**config.mk**
```make
export PLATFORM = ihp-sg13g2
export DESIGN_NAME = adc_sample_feeder
export DESIGN_NICKNAME = d
export VERILOG_FILES = /design/src/rtl/adc_sample_feeder.sv
export SDC_FILE = /design/constraint.sdc
export NUM_CORES = 1
export LEC_CHECK = 0
export CORE_MARGIN = 25
export CORE_UTILIZATION = 62
export DETAILED_ROUTE_END_ITERATION = 8
export DONT_BUFFER_PORTS = 1
export HOLD_SLACK_MARGIN = 0.1
export PLACE_DENSITY = 0.86
export SKIP_LAST_GASP = 1
export SYNTH_ARGS = -nofsm -noshare
export SYNTH_HDL_FRONTEND = slang
export SYNTH_SLANG_ARGS = --single-unit
```
**constraint.sdc**
```tcl
create_clock -name clk -period 1.9 [get_ports clk]
set_input_delay 0.19 -clock clk [delete_from_list [all_inputs] [get_ports clk]]
set_output_delay 0.19 -clock clk [all_outputs]
set_load 0.02 [all_outputs]
```
**src/rtl/adc_sample_feeder.sv**
```systemverilog
// -----------------------------------------------------------------------------
// adc_sample_feeder
//
// Buffers raw ADC converter samples in a FIFO and replays them to the
// correlator channels as single-cycle pushADC pulses. The ADC word is held
// between pulses. Consecutive pushes are never closer than
// max(Feed_Gap, MIN_GAP) cycles.
//
// Optional feature: define FEED_OFFSET_EN to add the Feed_Offset register at
// 0x0120. Each FIFO output then becomes sample - offset, saturated to 16 bits.
// The latency to ADC is the same with or without the feature.
//
// Ports
//   clk         single clock, rising edge
//   rst         asynchronous, active-low reset
//   adc_data    two's-complement converter sample
//   adc_strobe  adc_data valid this cycle (converter cannot be stalled)
//   addr        bus address, [15:0] decoded
//   Wdata       bus write data
//   write       bus write strobe
//   read        bus read strobe
//   Rdata_feed  combinational read data, 0 when idle or unmapped
//   ADC         sample to the channels, held between pushes
//   pushADC     one-cycle pulse, ADC valid
//   overflow    mirror of the sticky overflow flag (Feed_Status[16])
//
// Register map
//   0x0110 Feed_Control  [0] enable, [1] flush (write-1, self-clearing, reads 0)
//   0x0114 Feed_Status   [8:0] level, [16] overflow (write 1 to clear)
//   0x0118 Feed_Gap      [7:0] push spacing
//   0x011C Drop_Count    read-only; any write clears it
//   0x0120 Feed_Offset   signed 16b (only when FEED_OFFSET_EN is defined)
// -----------------------------------------------------------------------------
module adc_sample_feeder #(
  parameter int DEPTH   = 16,
  parameter int MIN_GAP = 3
) (
  input  logic        clk,
  input  logic        rst,
  input  logic [15:0] adc_data,
  input  logic        adc_strobe,
  input  logic [31:0] addr,
  input  logic [31:0] Wdata,
  input  logic        write,
  input  logic        read,
  output logic [31:0] Rdata_feed,
  output logic [15:0] ADC,
  output logic        pushADC,
  output logic        overflow
);

  localparam int          DATA_W    = 16;
  localparam int          AW        = $clog2(DEPTH);
  localparam logic [AW:0] FULL_LVL  = (AW+1)'(DEPTH);
  localparam logic [7:0]  MIN_GAP_L = 8'(MIN_GAP);

  localparam logic [15:0] A_CTRL = 16'h0110;
  localparam logic [15:0] A_STAT = 16'h0114;
  localparam logic [15:0] A_GAP  = 16'h0118;
  localparam logic [15:0] A_DROP = 16'h011C;
  localparam logic [15:0] A_OFF  = 16'h0120;

  typedef enum logic [1:0] {IDLE, PUSH, GAP} state_t;

  state_t                   state;
  logic signed [DATA_W-1:0] mem [DEPTH];
  logic [AW:0]              wr_ptr;
  logic [AW:0]              rd_ptr;
  logic [AW:0]              level;
  logic [8:0]               level9;
  logic                     enable;
  logic [7:0]               gap_reg;
  logic [7:0]               gap_cnt;
  logic [7:0]               gap_eff;
  logic [31:0]              drop_count;
  logic [15:0]              reg_addr;
  logic                     ctrl_wr, stat_wr, gap_wr, drop_wr;
  logic                     flush, full, pop, wr_en, drop;
  logic signed [DATA_W-1:0] fifo_out_p0;
  logic signed [DATA_W-1:0] sample_p0;
  logic                     unused;

  assign unused   = ^{addr[31:16], Wdata};
  assign reg_addr = addr[15:0];

  assign ctrl_wr  = write && (reg_addr == A_CTRL);
  assign stat_wr  = write && (reg_addr == A_STAT);
  assign gap_wr   = write && (reg_addr == A_GAP);
  assign drop_wr  = write && (reg_addr == A_DROP);
  assign flush    = ctrl_wr && Wdata[1];

  // Pointers carry one extra bit, so level can tell full from empty.
  assign level    = wr_ptr - rd_ptr;
  assign level9   = 9'(level);
  assign full     = (level == FULL_LVL);

  // A pop in PUSH frees a slot in the same cycle, so a strobe into a full
  // FIFO is still accepted when it coincides with a pop.
  assign pop      = (state == PUSH) && (level != '0);
  assign wr_en    = adc_strobe && enable && !flush && (!full || pop);
  assign drop     = adc_strobe && enable && !flush && full && !pop;

  assign gap_eff  = (gap_reg < MIN_GAP_L) ? MIN_GAP_L : gap_reg;

  assign fifo_out_p0 = mem[rd_ptr[AW-1:0]];

`ifdef FEED_OFFSET_EN
  logic signed [DATA_W-1:0] offset;

  function automatic logic signed [DATA_W-1:0] sat16(input logic signed [DATA_W:0] v);
    if (v > 17'sd32767)
      return 16'sh7FFF;
    else if (v < -17'sd32768)
      return 16'sh8000;
    else
      return v[DATA_W-1:0];
  endfunction

  assign sample_p0 = sat16($signed({fifo_out_p0[DATA_W-1], fifo_out_p0})
                         - $signed({offset[DATA_W-1], offset}));
`else
  assign sample_p0 = fifo_out_p0;
`endif

  // Register read mux. A write cycle returns nothing.
  always_comb begin
    Rdata_feed = '0;
    if (read && !write) begin
      case (reg_addr)
        A_CTRL:  Rdata_feed = {31'b0, enable};
        A_STAT:  Rdata_feed = {15'b0, overflow, 7'b0, level9};
        A_GAP:   Rdata_feed = {24'b0, gap_reg};
        A_DROP:  Rdata_feed = drop_count;
`ifdef FEED_OFFSET_EN
        A_OFF:   Rdata_feed = {16'b0, offset};
`endif
        default: Rdata_feed = '0;
      endcase
    end
  end

  // FIFO storage (data only, not reset)
  always_ff @(posedge clk) begin
    if (wr_en)
      mem[wr_ptr[AW-1:0]] <= $signed(adc_data);
  end

  // Registers, pointers and drop accounting
  always_ff @(posedge clk or negedge rst) begin
    if (!rst) begin
      wr_ptr     <= '0;
      rd_ptr     <= '0;
      enable     <= 1'b0;
      gap_reg    <= '0;
      drop_count <= '0;
      overflow   <= 1'b0;
`ifdef FEED_OFFSET_EN
      offset     <= '0;
`endif
    end else begin
      if (ctrl_wr)
        enable <= Wdata[0];
      if (gap_wr)
        gap_reg <= Wdata[7:0];
`ifdef FEED_OFFSET_EN
      if (write && (reg_addr == A_OFF))
        offset <= $signed(Wdata[15:0]);
`endif
      if (drop_wr)
        drop_count <= '0;
      else if (drop && (drop_count != '1))
        drop_count <= drop_count + 32'd1;
      // A drop in the same cycle as a clear keeps the flag set.
      if (drop)
        overflow <= 1'b1;
      else if (stat_wr && Wdata[16])
        overflow <= 1'b0;
      if (flush) begin
        wr_ptr <= '0;
        rd_ptr <= '0;
      end else begin
        if (wr_en)
          wr_ptr <= wr_ptr + 1'b1;
        if (pop)
          rd_ptr <= rd_ptr + 1'b1;
      end
    end
  end

  // Push pacing FSM
  // A push happens on the clock edge that leaves PUSH. gap_cnt is loaded with
  // G-1 there. The FSM then decides on the edge where gap_cnt runs from 1 to 0,
  // so the next push lands exactly G cycles later.
  always_ff @(posedge clk or negedge rst) begin
    if (!rst) begin
      state   <= IDLE;
      gap_cnt <= '0;
      ADC     <= '0;
      pushADC <= 1'b0;
    end else begin
      pushADC <= 1'b0;
      case (state)
        IDLE: begin
          if (enable && (level != '0))
            state <= PUSH;
        end
        PUSH: begin
          // A flush may have emptied the FIFO after the decision was made.
          if (level != '0) begin
            ADC     <= sample_p0;
            pushADC <= 1'b1;
            gap_cnt <= gap_eff - 8'd1;
            state   <= GAP;
          end else begin
            state <= IDLE;
          end
        end
        GAP: begin
          gap_cnt <= gap_cnt - 8'd1;
          if (gap_cnt <= 8'd1)
            state <= (enable && (level != '0)) ? PUSH : IDLE;
        end
        default: state <= IDLE;
      endcase
    end
  end

endmodule
```
**ihp-sg13g2_excerpts/config.mk**
```make
# From ihp-sg13g2/config.mk (excerpt)
# The design's config.mk overrides what is set with ?=.
export DONT_USE_CELLS += \
sg13g2_lgcp_1 \
sg13g2_sighold \
sg13g2_slgcp_1 \
sg13g2_dfrbp_2
export CORE_MARGIN ?= 17.5
export PLACE_DENSITY ?= 0.65
export MIN_ROUTING_LAYER    ?= Metal2
export MAX_ROUTING_LAYER    ?= Metal5
```
**ihp-sg13g2_excerpts/tech.lef**
```lef
# From ihp-sg13g2/lef/sg13g2_tech.lef (excerpt)
LAYER Metal1
  TYPE ROUTING ;
  DIRECTION HORIZONTAL ;
  PITCH 0.42 ;
  WIDTH 0.16 ;
END Metal1
LAYER Metal2
  TYPE ROUTING ;
  DIRECTION VERTICAL ;
  PITCH 0.48 ;
  WIDTH 0.20 ;
END Metal2
LAYER Metal3
  TYPE ROUTING ;
  DIRECTION HORIZONTAL ;
  PITCH 0.42 ;
  WIDTH 0.20 ;
END Metal3
LAYER Metal4
  TYPE ROUTING ;
  DIRECTION VERTICAL ;
  PITCH 0.48 ;
  WIDTH 0.20 ;
END Metal4
LAYER Metal5
  TYPE ROUTING ;
  DIRECTION HORIZONTAL ;
  PITCH 0.42 ;
  WIDTH 0.20 ;
END Metal5
# From ihp-sg13g2/lef/sg13g2_stdcell.lef (excerpt)
SITE CoreSite
  CLASS CORE ;
  SIZE 0.48 BY 3.78 ;
END CoreSite
```
**ihp-sg13g2_excerpts/setRC.tcl**
```tcl
# From ihp-sg13g2/setRC.tcl (excerpt)
# kohm/um and pF/um, for estimates until the routed wires are extracted.
set_layer_rc -layer Metal2 -resistance 2.53519E-03 -capacitance 1.69121E-04
set_layer_rc -layer Metal3 -resistance 1.54329E-03 -capacitance 1.82832E-04
set_layer_rc -layer Metal4 -resistance 6.31424E-04 -capacitance 1.66454E-04
set_layer_rc -layer Metal5 -resistance 6.84051E-04 -capacitance 8.57431E-05
set_wire_rc -signal -resistance 2.07259E-03 -capacitance 1.73072E-04
set_wire_rc -clock -resistance 2.48603E-03 -capacitance 1.44812E-04
```
**ihp-sg13g2_excerpts/cells.lib**
```liberty
/* An excerpt, not the whole library; the values are those that the flow read. Cells: for some kinds
   of gate, the type with the most instances after synthesis. Some cells of the worst setup path
   after layout are included. Some of that path's arcs have their delay table, with only the index
   points near the path's slews and loads. Where several tables fit an arc's edges, the slowest sets
   its delay; tables that set no delay on this path are left out. Further tables are examples, with
   their first few index points only. Other cells, attributes and tables are omitted. */
/* ihp-sg13g2/lib/sg13g2_stdcell_typ_1p20V_25C.lib */
library (sg13g2_stdcell_typ_1p20V_25C) {
  delay_model : table_lookup;
  capacitive_load_unit (1,pf);
  leakage_power_unit : "1pW";
  time_unit : "1ns";
  voltage_unit : "1V";
  nom_temperature : 25;
  nom_voltage : 1.2;
  operating_conditions (sg13g2_stdcell_typ_1p20V_25C) {
    process : 1;
    temperature : 25;
    voltage : 1.2;
  }
  lu_table_template (TIMING_DELAY_7x7ds1) {
    variable_1 : input_net_transition;
    variable_2 : total_output_net_capacitance;
  }
  power_lut_template (passive_POWER_7x1ds1) {
    variable_1 : input_transition_time;
  }
  cell (sg13g2_a22oi_1) {
    area : 10.8486;
    pin (Y) {
      direction : "output";
      function : "!((A1*A2)+(B1*B2))";
      timing () {
        related_pin : "B1";
        timing_sense : negative_unate;
        timing_type : combinational;
        when : "(A1 * !A2)";
        cell_fall (TIMING_DELAY_7x7ds1) {
          index_1 ("0.0186, 0.0966, 0.174");
          index_2 ("0.001, 0.0234");
          values ( \
            "0.0392895, 0.132523", \
            "0.0650739, 0.169775", \
            "0.0807496, 0.201356" \
          );
        }
      }
    }
    pin (A1) {
      direction : "input";
      capacitance : 0.00310361;
      rise_capacitance : 0.00308057;
      fall_capacitance : 0.00312665;
    }
    pin (A2) {
      direction : "input";
      capacitance : 0.00309569;
      rise_capacitance : 0.00314706;
      fall_capacitance : 0.00304433;
    }
    pin (B1) {
      direction : "input";
      capacitance : 0.00303787;
      rise_capacitance : 0.00317505;
      fall_capacitance : 0.0029007;
    }
    pin (B2) {
      direction : "input";
      capacitance : 0.00301539;
      rise_capacitance : 0.00307879;
      fall_capacitance : 0.002952;
    }
  }
  cell (sg13g2_buf_1) {
    area : 7.2576;
    cell_leakage_power : 110.317;
    pin (X) {
      direction : "output";
      function : "A";
      timing () {
        related_pin : "A";
        timing_sense : positive_unate;
        timing_type : combinational;
        cell_rise (TIMING_DELAY_7x7ds1) {
          index_1 ("0.0966, 0.174, 0.3294, 0.6408");
          index_2 ("0.039, 0.0648, 0.108");
          values ( \
            "0.192875, 0.26469, 0.385024", \
            "0.214343, 0.286279, 0.406452", \
            "0.246186, 0.317797, 0.437829", \
            "0.292117, 0.363637, 0.483223" \
          );
        }
      }
    }
    pin (A) {
      direction : "input";
      capacitance : 0.00226339;
      rise_capacitance : 0.00229273;
      fall_capacitance : 0.00223405;
    }
  }
  cell (sg13g2_dfrbpq_1) {
    area : 48.9888;
    cell_leakage_power : 510.516;
    pin (Q) {
      direction : "output";
      function : "IQ";
      timing () {
        related_pin : "CLK";
        timing_sense : non_unate;
        timing_type : rising_edge;
        cell_rise (TIMING_DELAY_7x7ds1) {
          index_1 ("0.0186, 0.0966");
          index_2 ("0.001, 0.0234");
          values ( \
            "0.156312, 0.221556", \
            "0.193883, 0.259702" \
          );
        }
      }
    }
    pin (CLK) {
      direction : "input";
      capacitance : 0.00276968;
      rise_capacitance : 0.00296935;
      fall_capacitance : 0.00253673;
      internal_power () {
        rise_power (passive_POWER_7x1ds1) {
          index_1 ("0.0186, 0.0966, 0.174");
          values ( \
            "0.0110468, 0.0106605, 0.0106869" \
          );
        }
      }
    }
    pin (D) {
      direction : "input";
      capacitance : 0.00141962;
      rise_capacitance : 0.00140953;
      fall_capacitance : 0.00142972;
    }
    pin (RESET_B) {
      direction : "input";
      capacitance : 0.00508666;
      rise_capacitance : 0.00509659;
      fall_capacitance : 0.00507838;
    }
    ff (IQ,IQN) {
      clear : "RESET_B'";
      clocked_on : "CLK";
      next_state : "D";
    }
  }
  cell (sg13g2_mux2_1) {
    area : 18.144;
    cell_leakage_power : 246.339;
    pin (X) {
      direction : "output";
      function : "(!S*A0)+(S*A1)";
      timing () {
        related_pin : "A1";
        timing_sense : positive_unate;
        timing_type : combinational;
        cell_fall (TIMING_DELAY_7x7ds1) {
          index_1 ("0.0186, 0.0966, 0.174, 0.3294");
          index_2 ("0.001, 0.0234, 0.039");
          values ( \
            "0.0969935, 0.171768, 0.209285", \
            "0.128675, 0.204437, 0.242149", \
            "0.152699, 0.230586, 0.268573", \
            "0.188545, 0.271794, 0.310339" \
          );
        }
      }
    }
    pin (A0) {
      direction : "input";
      capacitance : 0.00278055;
      rise_capacitance : 0.00282301;
      fall_capacitance : 0.00273808;
    }
    pin (A1) {
      direction : "input";
      capacitance : 0.00288461;
      rise_capacitance : 0.0029269;
      fall_capacitance : 0.00284232;
    }
    pin (S) {
      direction : "input";
      capacitance : 0.00505031;
      rise_capacitance : 0.00509659;
      fall_capacitance : 0.00500403;
    }
  }
  cell (sg13g2_mux4_1) {
    area : 38.1024;
    pin (X) {
      direction : "output";
      function : "(A0*(!S0*!S1))+(A1*(S0*!S1))+(A2*(!S0*S1))+(A3*(S0*S1))";
      timing () {
        related_pin : "S0";
        timing_sense : negative_unate;
        timing_type : combinational;
        when : "(A2 * !A3 * S1)";
        cell_fall (TIMING_DELAY_7x7ds1) {
          index_1 ("0.174, 0.3294");
          index_2 ("0.001, 0.0234");
          values ( \
            "0.259685, 0.3404", \
            "0.296848, 0.377372" \
          );
        }
      }
    }
    pin (A0) {
      direction : "input";
      capacitance : 0.0027824;
      rise_capacitance : 0.00282588;
      fall_capacitance : 0.00273892;
    }
    pin (A1) {
      direction : "input";
      capacitance : 0.00275974;
      rise_capacitance : 0.00280055;
      fall_capacitance : 0.00271894;
    }
    pin (A2) {
      direction : "input";
      capacitance : 0.00278105;
      rise_capacitance : 0.0028228;
      fall_capacitance : 0.0027393;
    }
    pin (A3) {
      direction : "input";
      capacitance : 0.00284281;
      rise_capacitance : 0.00288339;
      fall_capacitance : 0.00280222;
    }
    pin (S0) {
      direction : "input";
      capacitance : 0.00824878;
      rise_capacitance : 0.00983066;
      fall_capacitance : 0.0066669;
    }
    pin (S1) {
      direction : "input";
      capacitance : 0.00501805;
      rise_capacitance : 0.0050733;
      fall_capacitance : 0.0049628;
    }
  }
  cell (sg13g2_nand2_1) {
    area : 7.2576;
    cell_leakage_power : 81.2456;
    pin (Y) {
      direction : "output";
      function : "!(A*B)";
    }
    pin (A) {
      direction : "input";
      capacitance : 0.00288593;
      rise_capacitance : 0.00292764;
      fall_capacitance : 0.00284422;
    }
    pin (B) {
      direction : "input";
      capacitance : 0.00297812;
      rise_capacitance : 0.00309603;
      fall_capacitance : 0.0028602;
    }
  }
  cell (sg13g2_nand2b_1) {
    area : 9.072;
    pin (Y) {
      direction : "output";
      function : "!(!A_N*B)";
      timing () {
        related_pin : "A_N";
        timing_sense : positive_unate;
        timing_type : combinational;
        cell_fall (TIMING_DELAY_7x7ds1) {
          index_1 ("0.0186, 0.0966, 0.174");
          index_2 ("0.001, 0.0234");
          values ( \
            "0.0626503, 0.158686", \
            "0.0948581, 0.191487", \
            "0.11484, 0.211766" \
          );
        }
      }
    }
    pin (A_N) {
      direction : "input";
      capacitance : 0.00224218;
      rise_capacitance : 0.0022721;
      fall_capacitance : 0.00221226;
    }
    pin (B) {
      direction : "input";
      capacitance : 0.00302537;
      rise_capacitance : 0.00314371;
      fall_capacitance : 0.00290704;
    }
  }
  cell (sg13g2_nor2_1) {
    area : 7.2576;
    cell_leakage_power : 82.9235;
    pin (Y) {
      direction : "output";
      function : "!(A+B)";
    }
    pin (A) {
      direction : "input";
      capacitance : 0.00304068;
      rise_capacitance : 0.00301218;
      fall_capacitance : 0.00306918;
    }
    pin (B) {
      direction : "input";
      capacitance : 0.00291906;
      rise_capacitance : 0.00299277;
      fall_capacitance : 0.00284534;
    }
  }
  cell (sg13g2_o21ai_1) {
    area : 9.072;
    pin (Y) {
      direction : "output";
      function : "!((A1+A2)*B1)";
      timing () {
        related_pin : "B1";
        timing_sense : negative_unate;
        timing_type : combinational;
        when : "(!A1 * A2)";
        cell_rise (TIMING_DELAY_7x7ds1) {
          index_1 ("0.0186, 0.0966, 0.174");
          index_2 ("0.001, 0.0234");
          values ( \
            "0.0262113, 0.103863", \
            "0.049992, 0.147256", \
            "0.0625123, 0.18345" \
          );
        }
      }
    }
    pin (A1) {
      direction : "input";
      capacitance : 0.00337155;
      rise_capacitance : 0.00346418;
      fall_capacitance : 0.00327892;
    }
    pin (A2) {
      direction : "input";
      capacitance : 0.0033406;
      rise_capacitance : 0.00352754;
      fall_capacitance : 0.00315366;
    }
    pin (B1) {
      direction : "input";
      capacitance : 0.00320963;
      rise_capacitance : 0.00329962;
      fall_capacitance : 0.00311964;
    }
  }
}
```
## After elaboration in Yosys (flattened, before gate mapping)

Memories as Yosys holds them, arrays and structs flattened. A register that Yosys moved wholly into a read port is not among the register bits.
Cells that the tools add are included.
W data, S select, Z words.

- Reductions and logical operators: 31
- Equality and inequality tests: 11
- $lt $le $gt $ge: 2
- Add/subtract/negate cells: 6
- Muxes and demuxes: 22

Operator list:

| cell | count |
|---|---|
| $pmux W32 S4 | 1 |
| $mux W32 | 3 |
| $eq A16 B9 Y1 const B | 4 |
| $add A32 B1 Y32 const B | 1 |
| $ne A32 B32 Y1 const B | 1 |
| $mux W5 | 4 |
| $mux W8 | 2 |
| $pmux W8 S2 | 1 |
| $sub A8 B1 Y8 const B | 2 |
| $logic_and A1 B1 Y1 | 15 |
| $add A5 B1 Y5 const B | 2 |
| $reduce_bool A2 Y1 | 5 |
| $le A8 B1 Y1 const B | 1 |
| $lt A8 B2 Y1 const B | 1 |
| $mux W1 | 7 |
| $mux W2 | 3 |
| $pmux W2 S3 | 1 |
| $reduce_and A2 Y1 | 3 |
| $eq A5 B5 Y1 const B | 1 |
| $logic_not A1 Y1 | 5 |
| $reduce_bool A5 Y1 | 1 |
| $sub A5 B5 Y5 | 1 |
| $ne A2 B2 Y1 const B | 2 |
| $eq A2 B1 Y1 const B | 1 |
| other kinds (4) | 4 |

- Input bits: 85
- Logic and storage cells: 82
- Memories kept: 1
- Register bits: 63
- Output and inout port bits: 50
- Memory bits (writable): 256

Memories:

| memory | depth | bits a word | rd ports | clocked after Yosys merged registers in | write ports | line | RTL |
|---|---|---|---|---|---|---|---|
| mem | 16 | 16 | 1 | 1 | 1 | 66 | `logic signed [DATA_W-1:0] mem [DEPTH];` |

## Depth between registers and ports, before layout

- Depth after elaboration: 10
- Mapped depth: 10
- Depth with buffers taken out: 7

## Least setup slack after synthesis

No wires, ideal clock.

- Path kind: input to output
- From: input addr[15]
- To: output Rdata_feed[19]
- Stages: 10
- Slack: 318 ps
- Data required time: 1710 ps
- Arrival time: 1392 ps
- Path buffers: 4
- Path through: nor4_2 -> nand4_1 -> or4_1 -> buf_2 -> or2_1 -> buf_4 -> nor2_1 -> buf_4 -> buf_8 -> and2_1

- Longest elaborated chain between the ends: 3
- Elaborated cells between the ends (all ways): 6
- Classes of those cells: eq/ne (4); mux (2)

Ends and longest elaborated chain:

| what | line | RTL |
|---|---|---|
| start, declared | 42 | `input logic [31:0] addr,` |
| $eq A16 B9 Y1 | 129 | `case (reg_addr)` |
| $pmux W32 S4 * | 129 |  |
| $mux W32 * | 128 | `if (read && !write) begin` |
| end, declared | 46 | `output logic [31:0] Rdata_feed,` |

Mark *: on every way between the ends. The rest lies on a longest branch, timed or not.

## Worst setup path after layout

- From: register rd_ptr[2]
- To: register ADC[14] (read register of mem)

- Longest elaborated chain between the ends: 3

Ends and longest elaborated chain:

| what | line | RTL |
|---|---|---|
| start, declared | 68 | `logic [AW:0] rd_ptr;` |
| start signal, assigned | 185 | `rd_ptr <= rd_ptr + 1'b1;` |
| $sub A5 B5 Y5 | 93 | `assign level = wr_ptr - rd_ptr;` |
| $reduce_bool A5 Y1 | 209 | `if (level != '0) begin` |
| $reduce_and A2 Y1 (no line) | - |  |
| end, declared | 47 | `output logic [15:0] ADC,` |

Several ways; a longest one is shown, not always the timed one.
A chain may end at the register's enable or synchronous reset.

## Use of the excerpt's cells after synthesis

Cells by type:

| cell | count | total area (µm²) |
|---|---|---|
| dfrbpq_1 | 335 | 16411.2 |
| mux2_1 | 315 | 5715.4 |
| nor2_1 | 69 | 500.8 |
| mux4_1 | 66 | 2514.8 |
| buf_1 | 61 | 442.7 |
| nand2_1 | 44 | 319.3 |
| o21ai_1 | 28 | 254.0 |
| nand2b_1 | 18 | 163.3 |
| a22oi_1 | 10 | 108.5 |
| types not in the excerpt (29) | 349 | 4167.7 |
| total | 1295 | 30597.7 |

## Cell delays on the worst setup path of the routed design

Extracted parasitics: loads include the wires, and delays are computed at the effective capacitance, not at the whole load.

- Path kind: register to register
- Clock arrival at the launching flip-flop: 0.3222 ns

Arc by arc:

| cell | timing arc | transitions | wire delay to the input (ns) | slew at the input (ns) | load capacitance (pF) | cell delay (ns) |
|---|---|---|---|---|---|---|
| dfrbpq_1 | CLK to Q | rise to rise | 0.0000 | 0.0253 | 0.0231 | 0.2236 |
| buf_1 | A to X | rise to rise | 0.0003 | 0.1000 | 0.0621 | 0.2571 |
| buf_1 | A to X | rise to rise | 0.0013 | 0.2568 | 0.0597 | 0.2881 |
| buf_1 | A to X | rise to rise | 0.0010 | 0.2477 | 0.0503 | 0.2602 |
| mux4_1 | S0 to X | rise to fall | 0.0008 | 0.2099 | 0.0027 | 0.2745 |
| nand2b_1 | A_N to Y | fall to fall | 0.0000 | 0.0428 | 0.0049 | 0.0894 |
| o21ai_1 | B1 to Y | fall to rise | 0.0000 | 0.0751 | 0.0049 | 0.0595 |
| a22oi_1 | B1 to Y | rise to fall | 0.0000 | 0.0998 | 0.0071 | 0.0943 |
| mux2_1 | A1 to X | fall to fall | 0.0001 | 0.1104 | 0.0052 | 0.1473 |

- Arrival time: 2.0201 ns
- Data required time: 2.0983 ns
- Slack: 0.0782 ns

==> results.sh <==
export IMPL_yosys_register_bits=335
export IMPL_routed_wl_um=55900
export IMPL_critPathLaunchType="flop"
export IMPL_final_setup_tns_ns=0
export IMPL_finalWorstSetupSlack_ns=0.0782
export IMPL_run_status="finished, violations left"
export IMPL_place_congestion=0.565
export IMPL_n_tap_cell=0
export IMPL_power_density_mw_per_mm2=451
export IMPL_die_width_um=272
export IMPL_fp_dieArea_mm2=0.0741
export IMPL_global_route_usage_total_pct=9.65
export IMPL_dpl_instance_area_mm2=0.0319
export IMPL_dr_vias_cell=6.44
export IMPL_final_setup_skew_ns=0.0123
export IMPL_area_delta_synth_final_pct=14.9
export IMPL_first_pass_grt_wire_length_um=83300
export IMPL_wl_metal3_um=24700
export IMPL_highest_clock_rate_mhz=549
export IMPL_synth_top_cell_area_share_pct=53.6
export IMPL_cap_viol_max_count=0
export IMPL_finalHoldViolCount=0
export IMPL_drtPass1Iterations=4
export IMPL_vias=10755
export IMPL_routedLengthmetal2_um=30100
export IMPL_grt_overflow=0
export IMPL_design_area_mm2=0.0351
export IMPL_cts_path_max_buffers=3
export IMPL_dieHeight_um=272
export IMPL_leading_cell_types_by_total_area_after_synthesis="sg13g2_dfrbpq_1, sg13g2_mux2_1, sg13g2_mux4_1"
export IMPL_post_synth_inst_count=1295
export IMPL_final_layout_size_suffix_gt1_share_pct=7.55
export IMPL_number_of_max_fanout_violations_in_the_final_report=2
export IMPL_cts_htree_levels=3
export IMPL_synth_area_mm2=0.0306
export IMPL_slew_viol_final=0
export IMPL_initial_core_util_pct=63.1
export IMPL_grt_start_max_net_pins=80
export IMPL_crit_share_post_route_pct=95.9
export IMPL_maxSlewHeadroom_pct=78.1
export IMPL_syn_avg_cell_area_um2=23.6
export IMPL_largest_register_ffs=256
export IMPL_pre_cts_ws_ns=0.0390
export IMPL_largest_fanout_on_the_critical_path=7
export IMPL_path_class="reg -> reg"
export IMPL_metal4WireLength_um=1160
export IMPL_hold_path_class="in -> reg"
export IMPL_clkSlewWorstSetupHoldPaths_ns=0.03
export IMPL_mostFrequentLayoutCell="sg13g2_dfrbpq_1"
export IMPL_io_buffers=0
export IMPL_synth_cell_types=38
export IMPL_antenna_found_initial=0
export IMPL_setup_viol=0
export IMPL_sequential_area_share_after_synthesis_pct=53.6
export IMPL_leak_pwr_uw=1.10
export IMPL_ir_drop_mv=10.3
export IMPL_worst_slew_pin_transition_ns=0.549
export IMPL_cp_end_kind="flop"
export IMPL_failing_checks="fanout limit"
export IMPL_synth_top_area_cell="sg13g2_dfrbpq_1"
export IMPL_cts_tree="done"
export IMPL_cts_root_buffer="sg13g2_buf_8"
export IMPL_finalWorstPathRequiredPeriod_ns=1.82
export IMPL_most_common_layout_cells="sg13g2_dfrbpq_1, sg13g2_mux2_1, sg13g2_tiehi, sg13g2_buf_1, sg13g2_nor2_1"
export IMPL_rsz_0062_raised_after_global_routing="yes"
export IMPL_route_antenna_remaining_nets=0
export IMPL_cts_sink_count=335
export IMPL_worst_endpoint_arrival_ns=2.02
export IMPL_num_rows=58
export IMPL_num_nets_final=1748
export IMPL_clkLatencyLatePin_ns=0.32
export IMPL_core_area_mm2=0.0485
export IMPL_cts_buffers=51
export IMPL_detailedPlacementHpwl_um=38900
export IMPL_detail_route_iter0_violations=601
export IMPL_post_route_drc_count=0
export IMPL_detail_route_wl_per_cell_um=33.4
export IMPL_cp_data_required_time_ns=2.10
export IMPL_ys_warn_count=1
export IMPL_first_global_vias=11090
export IMPL_io_pins=135
[area by class of cell]
class | instances | area, um2
Timing Repair Buffer | 188 | 1830
Clock buffer | 57 | 2390
Inverter | 18 | 103
Multi-Input combinational cell | 813 | 12500
Antenna cell | 3 | 16.3
Fill cell | 1859 | 13400
Clock inverter | 1 | 5.44
Tie cell | 256 | 1860
Sequential cell | 335 | 16400
[metal layers]
layer / part of all wire, % / track usage [%] / vias to the layer above
Metal1: - / - / 5459
Metal2: 54 / 24.5 / 5079
Metal3: 44 / 15.0 / 214
Metal4: 2.1 / 0.0528 / 3
Metal5: 0.025 / 0 / -
[synth_stat cells, drive strengths merged]
| cell | instances |
|---|---|
| buf | 128 |
| xor2 | 9 |
| nand4 | 12 |
| o21ai | 28 |
| xnor2 | 14 |
| a21oi | 35 |
| nor2b | 39 |
| and3 | 4 |
| a22oi | 10 |
| nor2 | 69 |
| or2 | 9 |
| or3 | 4 |
| nor4 | 14 |
| a221oi | 5 |
| nand2 | 46 |
| mux4 | 66 |
| nand3 | 17 |
| dfrbpq | 335 |
| mux2 | 315 |
| nand2b | 20 |
| tiehi | 1 |
| a21o | 2 |
| or4 | 10 |
| inv | 18 |
| nor3 | 37 |
| and2 | 36 |
| and4 | 12 |
[what timing repair did]
action / 4_1_cts / 5_1_grt
hold buffers: 26 / 3
pin swaps: 0 / 5
gates cloned: 0 / 0
endpoints found under the hold margin: 344 / 20
gates resized for setup: 2 / 6
setup buffers: 0 / 4
setup endpoints to repair: 1 / 12
[kinds of logic (layout without fill, tap and decap cells)]
kind of cell	Yosys count	in the layout	synth area share (%)
muxes	381	381	26.9
buffers and inverters	146	264	5.42
and+or+nand+nor	329	329	10.4
AOI/OAI and AO/OA	80	80	2.58
DFF	335	335	53.6
other	1	259	0.0237
xor gates and xnor gates	23	23	1.09
[final timing paths]
path                                 from  endpoint  slack [ns]  cells past startpoint
worst min register to register   state[0]  state[0]        0.31                      1
worst max-delay path            rd_ptr[2]   ADC[14]        0.08                      8
min in group asynchronous             rst   ADC[12]        0.57                      2
worst max register to register  rd_ptr[2]   ADC[14]        0.08                      8
max in group asynchronous             rst  state[0]        1.02                      1
worst min-delay path              addr[2]    enable        0.13                      3
[report_power, final]
| group | internal, uW | switching (uW) |
|---|---|---|
| logic | 83.8 | 177 |
| registers | 9520 | 3.48 |
| clock network | 4000 | 2070 |
| total | 13600 | 2250 |
[worst max-delay path: stages, from the launching register on]
cell	delay, ns
sg13g2_dfrbpq_1	0.22
sg13g2_buf_1	0.26
sg13g2_buf_1	0.29
sg13g2_buf_1	0.26
sg13g2_mux4_1	0.27
sg13g2_nand2b_1	0.09
sg13g2_o21ai_1	0.06
sg13g2_a22oi_1	0.09
sg13g2_mux2_1	0.15
[stage by stage]
step	std cells	util (%)	hold slack [ns]	total power, uW
global route	1668	72.4	0.127	16100
detailed placement	1544	65.8	0.307	9720
floorplan	1550	-	0.273	9750
global placement	1544	65.8	0.300	9720
finish	1671	72.5	0.133	15900
CTS	1628	71.6	-0.0194	15800
Power figures use the tool's default switching activity.
